==> config.mk <==
export PLATFORM = ihp-sg13g2
export DESIGN_NAME = mem_port_arbiter
export DESIGN_NICKNAME = d
export VERILOG_FILES = /design/src/rtl/mem_port_arbiter.sv
export SDC_FILE = /design/constraint.sdc
export NUM_CORES = 1
export LEC_CHECK = 0
export BUFFER_PORTS_ARGS = -buffer_cell sg13g2_buf_1
export CAP_MARGIN = 20
export CORE_MARGIN = 25
export CORE_UTILIZATION = 42
export DETAILED_ROUTE_END_ITERATION = 12
export GPL_ROUTABILITY_DRIVEN = 0
export PLACE_DENSITY = 0.94
export SETUP_SLACK_MARGIN = 0.1
export SYNTH_ARGS = -nofsm -noshare
export SYNTH_HDL_FRONTEND = slang
export SYNTH_SLANG_ARGS = --single-unit
export TNS_END_PERCENT = 20
==> constraint.sdc <==
create_clock -name clk -period 2.9 [get_ports clk]
set_input_delay 0.29 -clock clk [delete_from_list [all_inputs] [get_ports clk]]
set_output_delay 0.29 -clock clk [all_outputs]
set_load 0.005 [all_outputs]
==> src/rtl/mem_port_arbiter.sv <==
// Arbiter sharing one single-port synchronous RAM between instruction fetch and load/store.
// Data has priority, a burst limit guarantees fetch progress, and every grant gets a response one cycle later.
module mem_port_arbiter #(
    parameter int ADDR_WIDTH  = 12,
    parameter int MAX_D_BURST = 2
) (
    input  logic                  clk,
    input  logic                  rst_n,
    input  logic                  if_req,
    input  logic [31:0]           if_addr,
    output logic                  if_gnt,
    output logic                  if_rvalid,
    output logic [31:0]           if_rdata,
    input  logic                  d_req,
    input  logic                  d_we,
    input  logic [31:0]           d_addr,
    input  logic [31:0]           d_wdata,
    input  logic [2:0]            d_funct3,
    output logic                  d_gnt,
    output logic                  d_rvalid,
    output logic [31:0]           d_rdata,
    output logic                  d_err,
    output logic                  mem_en,
    output logic [3:0]            mem_we,
    output logic [ADDR_WIDTH-1:0] mem_addr,
    output logic [31:0]           mem_wdata,
    input  logic [31:0]           mem_rdata
);
    localparam int BW = $clog2(MAX_D_BURST + 2);
    localparam logic [BW-1:0] BURST_MAX = BW'(MAX_D_BURST);

    typedef enum logic { OWNER_IF = 1'b0, OWNER_D = 1'b1 } owner_e;

    logic [BW-1:0] burst_q, burst_d;
    logic          rsp_valid_q, rsp_valid_d;
    owner_e        rsp_owner_q, rsp_owner_d;
    logic          rsp_we_q, rsp_we_d;
    logic [2:0]    rsp_funct3_q, rsp_funct3_d;
    logic [1:0]    rsp_off_q, rsp_off_d;
    logic          rsp_err_q, rsp_err_d;

    logic fetch_forced, if_win, d_win;
    logic d_illegal, d_misaligned, d_bad;
    logic [31:0] lane_data;

    logic unused_addr_bits;
    assign unused_addr_bits = ^{if_addr[31:ADDR_WIDTH+2], if_addr[1:0], d_addr[31:ADDR_WIDTH+2]};

    always_comb begin : request_check
        d_illegal    = 1'b0;
        d_misaligned = 1'b0;
        if (d_we) begin
            d_illegal = (d_funct3 > 3'b010);
        end else begin
            d_illegal = (d_funct3 == 3'b011) || (d_funct3 == 3'b110) || (d_funct3 == 3'b111);
        end
        case (d_funct3[1:0])
            2'b01:   d_misaligned = d_addr[0];
            2'b10:   d_misaligned = (d_addr[1:0] != 2'b00);
            default: d_misaligned = 1'b0;
        endcase
        d_bad = d_illegal | d_misaligned;
    end

    // Winners are computed ungated; the flops are held in reset, only the outputs need gating.
    always_comb begin : arbitrate
        fetch_forced = if_req && (burst_q == BURST_MAX);
        d_win        = d_req && !fetch_forced;
        if_win       = if_req && !d_win;
    end

    always_comb begin : next_state
        burst_d = burst_q;
        if (!if_req || if_win) begin
            burst_d = '0;
        end else if (d_win && (burst_q != BURST_MAX)) begin
            burst_d = burst_q + 1'b1;
        end
        rsp_valid_d  = if_win | d_win;
        rsp_owner_d  = d_win ? OWNER_D : OWNER_IF;
        rsp_we_d     = d_win & d_we;
        rsp_funct3_d = d_funct3;
        rsp_off_d    = d_addr[1:0];
        rsp_err_d    = d_win & d_bad;
    end

    always_ff @(posedge clk or negedge rst_n) begin
        if (!rst_n) begin
            burst_q      <= '0;
            rsp_valid_q  <= 1'b0;
            rsp_owner_q  <= OWNER_IF;
            rsp_we_q     <= 1'b0;
            rsp_funct3_q <= 3'b000;
            rsp_off_q    <= 2'b00;
            rsp_err_q    <= 1'b0;
        end else begin
            burst_q      <= burst_d;
            rsp_valid_q  <= rsp_valid_d;
            rsp_owner_q  <= rsp_owner_d;
            rsp_we_q     <= rsp_we_d;
            rsp_funct3_q <= rsp_funct3_d;
            rsp_off_q    <= rsp_off_d;
            rsp_err_q    <= rsp_err_d;
        end
    end

    // Errored data requests are consumed without touching the RAM.
    always_comb begin : ram_port
        mem_en    = 1'b0;
        mem_we    = 4'b0000;
        mem_addr  = '0;
        mem_wdata = '0;
        if (if_win) begin
            mem_en   = 1'b1;
            mem_addr = if_addr[ADDR_WIDTH+1:2];
        end else if (d_win && !d_bad) begin
            mem_en   = 1'b1;
            mem_addr = d_addr[ADDR_WIDTH+1:2];
            if (d_we) begin
                case (d_funct3[1:0])
                    2'b00: begin
                        mem_we    = 4'b0001 << d_addr[1:0];
                        mem_wdata = {4{d_wdata[7:0]}};
                    end
                    2'b01: begin
                        mem_we    = 4'b0011 << d_addr[1:0];
                        mem_wdata = {2{d_wdata[15:0]}};
                    end
                    default: begin
                        mem_we    = 4'b1111;
                        mem_wdata = d_wdata;
                    end
                endcase
            end
        end
        if (!rst_n) begin
            mem_en    = 1'b0;
            mem_we    = 4'b0000;
            mem_addr  = '0;
            mem_wdata = '0;
        end
    end

    assign if_gnt    = if_win & rst_n;
    assign d_gnt     = d_win & rst_n;
    assign if_rvalid = rsp_valid_q && (rsp_owner_q == OWNER_IF);
    assign if_rdata  = if_rvalid ? mem_rdata : 32'h0;
    assign d_rvalid  = rsp_valid_q && (rsp_owner_q == OWNER_D);
    assign d_err     = d_rvalid & rsp_err_q;

    always_comb begin : load_format
        lane_data = mem_rdata >> {rsp_off_q, 3'b000};
        d_rdata   = 32'h0;
        if (d_rvalid && !rsp_we_q && !rsp_err_q) begin
            case (rsp_funct3_q)
                3'b000:  d_rdata = {{24{lane_data[7]}}, lane_data[7:0]};
                3'b001:  d_rdata = {{16{lane_data[15]}}, lane_data[15:0]};
                3'b010:  d_rdata = mem_rdata;
                3'b100:  d_rdata = {24'h0, lane_data[7:0]};
                3'b101:  d_rdata = {16'h0, lane_data[15:0]};
                default: d_rdata = 32'h0;
            endcase
        end
    end
endmodule

* After elaboration in Yosys (flattened, before gate mapping)
Cells that the tools add are included.
** Word-level totals
- Flip-flop bits (word level) :: 11
- Logic and storage cells :: 77
- Bits of input ports :: 136
** Operators by class
- Shifts and indexed selects :: 3
- Reduce and logical (&&, ||, !) cells :: 22
- Bitwise logic cells :: 8
- $add $sub $neg :: 1
- Equality and inequality tests :: 11
- Magnitude comparators :: 1
- Mux-type cells :: 24
** Operators with widths (count)
- 32-bit two-way mux :: 6
- 32-bit case mux with 5 select lines :: 1
- 32-bit case mux with 2 select lines :: 1
- 12-bit two-way mux :: 3
- 32-bit by 5-bit >> shifter with 16-bit output :: 1
- 4-bit two-way mux :: 4
- 3-bit equality test, second input constant :: 4
- 1-bit logical AND :: 9
- 4-bit case mux with 2 select lines :: 1
- 3-bit by 2-bit equality test with 1-bit output, second input constant :: 2
- 1-bit logical NOT :: 6
- 1-bit bitwise AND :: 5
- 1-bit two-way mux :: 5
- 2-bit equality test, second input constant :: 2
- 2-bit two-way mux :: 2
- 2-bit nonzero test :: 2
- 1-bit by 2-bit left shift with 4-bit output, first input constant :: 1
- 2-bit by 2-bit left shift with 4-bit output, first input constant :: 1
- 3-bit by 1-bit equality test with 1-bit output, second input constant :: 1
- 3-bit by 2-bit greater-than comparator with 1-bit output, second input constant :: 1
- 3-bit logical NOT :: 1
- 1-bit logical OR :: 3
- 2-bit by 1-bit adder with 2-bit output, second input constant :: 1
- 2-bit by 1-bit equality test with 1-bit output, second input constant :: 1
- other kinds (5) :: 6

* Depth between registers and ports, before layout
Gate-level depths: netlist of run 1.
- Depth after elaboration :: 10
- Mapped depth :: 7

* Least setup slack after synthesis of run 1
OpenSTA, ideal clock, no wires.
- Kind :: register -> output
- Start :: register rsp_off_q[1]
- End :: output d_rdata[16]
- Arrival time :: 1.043 ns
- Slack :: 1.567 ns
- Path buffers :: 2
- Cell stages (with the launch flop) :: 7
- Cell sequence :: dfrbpq_1 > buf_16 > mux2_2 > and4_1 > nor4_2 > buf_8 > a21oi_2
** On the way
- Longest elaborated chain between the ends :: 3
** RTL lines
- start: declaration :: line 39 : logic [1:0] rsp_off_q, rsp_off_d;
- start signal: assignment :: line 102 : rsp_off_q <= rsp_off_d;
- 32-bit by 5-bit >> shifter with 16-bit output :: line 152 : lane_data = mem_rdata >> {rsp_off_q, 3'b000};
- 32-bit case mux with 5 select lines :: line 155 : case (rsp_funct3_q)
- 32-bit two-way mux :: line 154 : if (d_rvalid && !rsp_we_q && !rsp_err_q) begin
- end: declaration :: line 21 : output logic [31:0] d_rdata,
No other way between the ends.

* Final worst setup path of run 1
- Start :: input d_addr[0]
- End :: output mem_wdata[8]
** On the way
- Longest elaborated chain between the ends :: 8
** RTL lines
- start: declaration :: line 16 : input logic [31:0] d_addr,
- 2-bit nonzero test :: line 59 : 2'b10: d_misaligned = (d_addr[1:0] != 2'b00);
- 1-bit case mux with 2 select lines (*) :: line 57 : case (d_funct3[1:0])
- 1-bit OR (*) :: line 62 : d_bad = d_illegal | d_misaligned;
- 1-bit logical NOT (*) :: line 116 : end else if (d_win && !d_bad) begin
- 1-bit logical AND (*) :: line 116
- 32-bit two-way mux (*) :: line 116
- 32-bit two-way mux (*) :: line 113 : if (if_win) begin
- 32-bit two-way mux (*) :: line 136 : if (!rst_n) begin
- end: declaration :: line 26 : output logic [31:0] mem_wdata,
Mark *: on every way between the ends. The rest lies on a longest branch, timed or not.

==> results of run 1 <==
-- logic make-up after synthesis --
kind of cell / count (synthesis) / share of synthesized area, %
flops: 11 / 14.0
buf+inv: 54 / 10.4
simple gates: 175 / 38.1
compound gates: 97 / 26.1
mux: 24 / 11.3
-- routing by layer --
| layer | global-route usage [%] | share of wire (%) |
|---|---|---|
| Metal5 | 0 | 0 |
| Metal4 | 0 | 2.3 |
| Metal3 | 18.7 | 58 |
| Metal2 | 19.3 | 40 |
-- critical path, stage by stage --
cell and delay (ns):
buf_1 0.12, nor4_1 0.17, a21o_1 0.14, nand3_1 0.20, buf_1 0.19, buf_1 0.16
buf_1 0.16, a21oi_1 0.10, buf_1 0.12
-- power groups by stage --
stage	Clock (mW)	Sequential (mW)	Combinational, mW
after global routing	0.0746	0.213	0.239
after CTS	0.0692	0.212	0.214
after global placement	0	0.214	0.205
final	0.0673	0.212	0.216
after detailed placement	0	0.214	0.214
after floorplan	0	0.214	0.117
-- registers in the layout, indices dropped and copies added, names as in the netlist --
name and flops:
burst_q 2, rsp_err_q 1, rsp_funct3_q 3, rsp_off_q 2, rsp_owner_q 1, rsp_valid_q 1, rsp_we_q 1
-- worst paths after layout --
kind / start / to / slack (ns) / cells after the start
min reg2reg: burst_q[0]$_DFF_PN0_ / burst_q[0]$_DFF_PN0_ / 0.29 / 1
max: d_addr[0] / mem_wdata[8] / 0.97 / 9
min: d_funct3[2] / rsp_funct3_q[2]$_DFF_PN0_ / 0.23 / 1
max in group asynchronous: rst_n / rsp_valid_q$_DFF_PN0_ / 2.25 / 2
min in group asynchronous: rst_n / burst_q[1]$_DFF_PN0_ / 0.38 / 1
max reg2reg: burst_q[0]$_DFF_PN0_ / rsp_we_q$_DFF_PN0_ / 2.29 / 4
-- cells in the final DEF (no fill, tap or decap), types with 3 or more instances in the layout --
| cell | count |
|---|---|
| o21ai_1 | 23 |
| dfrbpq_1 | 11 |
| nor2b_1 | 5 |
| inv_1 | 27 |
| mux2_1 | 23 |
| and3_1 | 9 |
| and4_1 | 3 |
| buf_1 | 253 |
| a21oi_2 | 10 |
| a21oi_1 | 43 |
| a22oi_1 | 10 |
| a221oi_1 | 8 |
| nor2_1 | 30 |
| and2_1 | 45 |
| nand2_1 | 73 |
| buf_4 | 3 |
| a21o_1 | 3 |
-- stage by stage --
stage                     util, %  setup slack, ns  power [mW]  hold WS [ns]
final                        63.6            0.968       0.496         0.230
after global routing         63.6            0.859       0.527         0.229
after CTS                    63.6            0.995       0.496         0.228
after detailed placement     63.0             1.00       0.428         0.277
after global placement       63.0             1.08       0.419         0.262
after floorplan                 -             1.57       0.330         0.248
-- layout make-up --
cell class | count | area share [%]
timing repair buffer | 253 | 33.5
inverter | 26 | 2.58
sequential | 11 | 9.83
multi-input combinational | 296 | 53.2
clock buffer | 3 | 0.795
clock inverter | 1 | 0.0993
==> impl_results.md, run 1 <==
- Post-Route Skew: 0.000678 ns
- CTS Root Cell: buf_4
- Avg Inst Size Synth: 10.7 sq um
- Max-fanout violation count: 0
- Post-synth top area share: 14.0%
- Vias in the first global route: 3164
- Yosys warnings: 1
- Worst-path clk slew: 0.04 ns
- Filler cells: 490
- Yosys cell types: 27
- Cell-internal power: 0.343 mW
- Metal3 WL: 9080 um
- Outcome: complete, no violations
- Logic gate share of total power: 43.6%
- Seq. cell area: 539 sq um
- Largest net degree at the start of global routing: 9
- Buffers on Ports: 215
- Switching power total: 0.153 mW
- CP endpoint kind: output port
- Vias post-DR: 3186
- Placed insts: 586
- Clock latency on the worst-skew pair: 0.16 ns
- Post-CTS setup repair buffer count: 0
- DRT antenna net count: 0
- Static leakage: 221 nW
- Final #Nets: 727
- Die height: 146 um
- Metal4 wire length: 355 um
- First-pass GRT wire length: 22800 um
- Most frequent cell after synthesis: nand2_1
- Net Sw Frac: 30.9%
- Clock power frac: 13.6%
- Multi-input logic area: 2910 sq um
- Period minus WS final: 1.93 ns
- Residual DRC: 0
- Mapped cell area: 3860 sq um
- Final hold vios: 0
- Finished Cell Area: 5480 sq um
- Sinks on Clock Net: 11
- Hold crit path type: in2reg
- Max-slew violations: 0
- Global route overflow: 0
- Max IR drop VDD: 2450 uV
- Measured slew at the worst slew-check pin: 0.369 ns
- Starting Density: 44.7%
- Worst slew margin: 85.3%
- PwrDens: 90.5 nW/um^2
- HPWL after DPL: 14100 um
- CTS Hold Bufs: 0
- Wl on Metal2: 6210 um
- Full die area: 21300 sq um
- Worst Setup Path Type: in2out
- Post-place instance area: 5430 sq um
- H-tree levels: 1
- Antenna Cells: 0
- Seq pwr share: 42.8%
- Main synth FF type: dfrbpq_1
- CP required: 2.61 ns
- Leading area contributor after synthesis: dfrbpq_1
- P&R area growth vs syn: 42.1%
- Cells after Synth: 361
- Vias per cell: 5.40
- Setup violators final: 0
- # Taps: 0
- Initial antenna violation count: 0
- Fmax: 518 MHz
- Die X: 146 um
- Pre-Repair DR Iteration Count: 4
- Post-Route WL: 15600 um
- Max Buffers Root-to-Sink: 2
- Maximum fanout along the worst path: 8
- Synth area leaders: dfrbpq_1 (14%), nand2_1 (14%), mux2_1 (11%), and2_1 (11%), a21oi_1 (10%)
- IO Pins: 254
- Setup TNS: 0 ns
- Max-cap violation count: 0
- Period utilization: 66.6%
- Cts bufs inserted: 3
- DR iter-0 viols: 271
- Non-filler cells in the finished layout: 590
- RSZ-0062 raised after global routing: false
- Register bit count reported by yosys: 11
- CTS tree: built
- Top cells by count, synth: nand2_1 (73), and2_1 (45), a21oi_1 (43), nor2_1 (30), inv_1 (26)
- Mapped Nets: 497
- Rows: 24
- Data arrival, critical path: 1.64 ns
- Post_cts resized: 0
- Fraction of layout cells with a size suffix above 1: 2.54%
- Gr usage total: 9.53%
- Routed WL per cell: 26.5 um
- Register area share after synthesis: 14.0%
- Core region area: 8620 sq um
- Startpoint types: input port
No activity file was read; power rests on OpenSTA's default activity.
==> run 2, diff against run 1 <==
Settings changed: CORE_UTILIZATION 42 to 39, PLACE_DENSITY 0.94 to 0.89.
Clock period 2.9 ns to 1.98 ns, I/O delays scaled along.
==> run 2 against run 1 <==
Register-to-register slack got worse by 0.91 ns. Non-clock buffer count increased by 2. Via count decreased by 0.94%. Critical path type is now reg2out. Critical endpoint is now d_rdata[13]. Largest power group unchanged. Highest routed layer unchanged.
==> impl_results.md, run 2 (synthesis results as in run 1) <==
- Setup ws final: 0.287 ns
- Post-Route Skew: 0.000200 ns
- Measured slew at the worst slew-check pin: 0.385 ns
- Vias post-DR: 3156
- Fraction of layout cells with a size suffix above 1: 2.87%
- Final #Nets: 729
- P&R area growth vs syn: 42.6%
- Gr usage total: 8.96%
- Routed WL per cell: 26.4 um
- Clock latency on the worst-skew pair: 0.16 ns
- Cts bufs inserted: 3
- Setup WS pre-CTS: 0.395 ns
- Max IR drop VDD: 1750 uV
- Residual DRC: 0
- Period minus WS final: 1.69 ns
- IO Pins: 254
- DRT antenna net count: 0
- RSZ-0062 raised after global routing: false
- Worst slew margin: 84.6%
- Outcome: complete, no violations
- Post-CTS setup repair buffer count: 0
- Rows: 25
- Static leakage: 264 nW
- Die height: 149 um
- Max Buffers Root-to-Sink: 2
- Biggest register: rsp_funct3_q
- Max-fanout violation count: 0
- Most frequent cells in the layout: buf_1 (253), nand2_1 (73), and2_1 (45), a21oi_1 (43), nor2_1 (30)
- Startpoint types: register
- First-pass GRT wire length: 22300 um
- Die X: 149 um
- Sinks on Clock Net: 11
- Non-filler cells in the finished layout: 592
- Setup TNS: 0 ns
- Filler cells: 551
- Antenna Cells: 0
- Starting Density: 41.3%
- HPWL after DPL: 14200 um
- CTS Hold Bufs: 0
- DR iter-0 viols: 233
- Initial antenna violation count: 0
- Worst-path clk slew: 0.04 ns
- Fmax: 591 MHz
- Data arrival, critical path: 1.49 ns
- Largest regs: rsp_funct3_q: 3 flops, burst_q: 2 flops, rsp_off_q: 2 flops
- Setup violators final: 0
- Pre-Repair DR Iteration Count: 4
- Metal4 wire length: 470 um
- Max-cap violation count: 0
- Wl on Metal2: 5910 um
- Finished Cell Area: 5500 sq um
- Hold crit path type: in2reg
- Post-Route WL: 15600 um
- # Taps: 0
- Largest net degree at the start of global routing: 9
- Period utilization: 85.5%
- Core region area: 9340 sq um
- Metal3 WL: 9240 um
- H-tree levels: 1
- DR top layer: Metal4
- PwrDens: 132 nW/um^2
- CTS tree: built
- Placed insts: 588
- Post_cts resized: 0
- CP endpoint kind: output port
- Worst Setup Path Type: reg2out
- Vias in the first global route: 3146
- CTS Root Cell: buf_4
- Full die area: 22300 sq um
- Global route overflow: 0
- Final hold vios: 0
- Post-place instance area: 5450 sq um
- Maximum fanout along the worst path: 8
- Max-slew violations: 0
- Vias per cell: 5.33
- CP required: 1.78 ns
- Commonest non-fill, non-tap cell in the layout: buf_1
- Buffers on Ports: 215
- Max reg flops: 3
[run 2: changes by cell type in the layout (fill, tap and decap cells not counted)]
cell / previous run / this run
buf_2: 0 / 2
[run 2: metrics by stage]
step	utilization, %	hold slack, ns	power [mW]
CTS	58.8	0.133	0.726
finish	58.8	0.137	0.725
global route	58.8	0.133	0.771
detailed placement	58.3	0.274	0.628
global placement	58.3	0.264	0.616
floorplan	-	0.230	0.484
[run 2: path summary, 6_finish.rpt]
check,endpoint,slack [ns],from,cells past startpoint
setup / recovery,d_rdata[13],0.29,rsp_off_q[1]$_DFF_PN0_,7
hold reg to reg,burst_q[0]$_DFF_PN0_,0.28,burst_q[0]$_DFF_PN0_,1
min in group asynchronous,rsp_valid_q$_DFF_PN0_,0.29,rst_n,1
setup reg to reg,rsp_we_q$_DFF_PN0_,1.38,burst_q[0]$_DFF_PN0_,4
hold / removal,rsp_funct3_q[2]$_DFF_PN0_,0.14,d_funct3[2],1
max in group asynchronous,rsp_funct3_q[1]$_DFF_PN0_,1.43,rst_n,2
[run 2: routing by layer]
metal | up-vias | global-route usage (%)
Metal1 | 1682 | -
Metal2 | 1377 | 17.8
Metal3 | 97 | 17.9
Metal4 | 0 | 0
Metal5 | - | 0
[run 2: final cells by class]
cell class,instances,area (sq um),share of cell area (%)
repair buffers,255,1850,33.7
flip-flops and latches,11,539,9.80
inverters,26,142,2.57
multi-input cells,296,2910,53.0
clock inverters,1,5.44,0.0990
clock buffers,3,43.5,0.792
[run 2: critical path, cell delays in order (launching register included)]
cell and delay, ns:
dfrbpq_1 0.23, buf_1 0.21, buf_1 0.24, mux2_1 0.22
and3_1 0.09, a221oi_1 0.12, a21oi_1 0.11, buf_1 0.11
[run 2: power breakdown]
group / total (mW) / switching (mW) / internal (mW)
Sequential: 0.311 / 0.00496 / 0.306
Clock: 0.0983 / 0.0411 / 0.0570
Combinational: 0.316 / 0.176 / 0.139
==> run 3, diff against run 2 <==
Settings changed: REMOVE_ABC_BUFFERS set to 1.
==> run 3 against run 2 <==
Cell count grew 1.0%. Highest routed layer unchanged. Non-clock buffer count grew 6. Sequential share of layout area shrank 0.11 points.
==> impl_results.md, run 3 (synthesis results as in run 1) <==
- Core Util, Final: 59.5%
- Vias post-DR: 3241
- Post_cts resized: 0
- Outcome: complete, no violations
- Fraction of layout cells with a size suffix above 1: 3.01%
- Most frequent cells in the layout: buf_1 (258), nand2_1 (73), and2_1 (45), a21oi_1 (43), nor2_1 (30)
- Residual DRC: 0
- Biggest register: rsp_funct3_q
- Commonest non-fill, non-tap cell in the layout: buf_1
- H-tree levels: 1
- Buffers on Ports: 215
- # Taps: 0
- Fmax: 582 MHz
- Finished Cell Area: 5560 sq um
- Hold path cells: 1
- Setup TNS: 0 ns
- CTS tree: built
- Design Power: 0.732 mW
- FF-to-FF Start: burst_q[0]$_DFF_PN0_
- Worst-path clk slew: 0.04 ns
- Startpoint types: register
- Post-Route WL: 15900 um
- Setup WS pre-CTS: 0.358 ns
- WHS Endpoint: rsp_funct3_q[2]$_DFF_PN0_
- Core region area: 9340 sq um
- Cts bufs inserted: 3
- Measured slew at the worst slew-check pin: 0.411 ns
- Largest net degree at the start of global routing: 9
- Wl on Metal2: 6500 um
- Post-Route Skew: 0.0000344 ns
- Static leakage: 262 nW
- Max-fanout violation count: 0
- Crit path from: rsp_off_q[1]$_DFF_PN0_
- DR top layer: Metal4
- Die height: 149 um
- CTS Root Cell: buf_4
- Final #Nets: 735
- Post-place instance area: 5470 sq um
- Data arrival, critical path: 1.52 ns
- Rows: 25
- Largest regs: rsp_funct3_q: 3 flops, burst_q: 2 flops, rsp_off_q: 2 flops
- Gr usage total: 9.12%
- Antenna Cells: 0
- Full die area: 22300 sq um
- Hold Path Origin: d_funct3[2]
- IO Pins: 254
- Worst slew margin: 83.6%
- Sinks on Clock Net: 11
- CTS Hold Bufs: 0
- PwrDens: 132 nW/um^2
- CP endpoint kind: output port
- Max Buffers Root-to-Sink: 2
- DRT antenna net count: 0
- Period utilization: 86.8%
- Setup violators final: 0
- Maximum fanout along the worst path: 8
- CP required: 1.78 ns
- Initial antenna violation count: 0
- Period minus WS final: 1.72 ns
- First-pass GRT wire length: 22500 um
- Routed WL per cell: 26.6 um
- Die X: 149 um
- Vias per cell: 5.42
- Max-cap violation count: 0
- HPWL after DPL: 14300 um
- RSZ-0062 raised after global routing: false
- Flop2flop setup slack: 1.36 ns
- Worst R2R End: rsp_we_q$_DFF_PN0_
- Non-filler cells in the finished layout: 598
- DR iter-0 viols: 263
- Vias in the first global route: 3120
- Setup ws final: 0.261 ns
- Clock latency on the worst-skew pair: 0.16 ns
- Hold crit path type: in2reg
- Starting Density: 41.3%
- Max-slew violations: 0
- Metal3 WL: 8980 um
- Placed insts: 589
- Worst Setup Path Type: reg2out
- P&R area growth vs syn: 44.1%
- Global route overflow: 0
- Final hold vios: 0
- Worst R2R Path Depth: 4
- WHS: 0.138 ns
- Pre-Repair DR Iteration Count: 5
- Max reg flops: 3
- Metal4 wire length: 402 um
- Max IR drop VDD: 665 uV
==> run 3: cell count changes in the layout (fill, tap and decap cells not counted) <==
| cell | change |
|---|---|
| buf_8 | +1 |
| buf_1 | +5 |
==> run 3: metal layers <==
layer,global-route usage (%),vias to the layer above
Metal1,-,1694
Metal2,19.3,1452
Metal3,17.3,95
Metal4,0,0
Metal5,0,-
==> run 3: how the worst max path moves through the flow <==
stage	end	slack, ns	depth (start not counted)
floorplan	d_rdata[10]	0.13	4
global placement	d_rdata[26]	0.39	7
detailed placement	d_rdata[22]	0.36	7
CTS	d_rdata[22]	0.17	7
global route	d_rdata[8]	0.19	7
finish	d_rdata[8]	0.26	7
==> run 3: area by class of cell <==
type,instances,area (sq um)
fill,547,3790
multi-input combinational,296,2910
inverter,26,142
timing repair buffer,261,1910
sequential,11,539
clock inverter,1,5.44
clock buffer,3,43.5
==> run 3: worst max-delay path, stage by stage (launching register included) <==
cell	delay [ns]
dfrbpq_1	0.22
buf_1	0.22
buf_1	0.27
mux2_1	0.23
and3_1	0.10
a221oi_1	0.11
a21oi_1	0.10
buf_1	0.11
==> run 3: where the power goes <==
group | switching [mW] | internal [mW] | total (mW)
registers | 0.00508 | 0.306 | 0.311
logic | 0.180 | 0.143 | 0.323
clock network | 0.0402 | 0.0570 | 0.0974
total | 0.225 | 0.506 | 0.732
==> run 3: what timing repair did <==
item	in CTS	in global routing
endpoints found under the setup margin	0	11
endpoints found under the hold margin	0	0
setup buffers	0	5
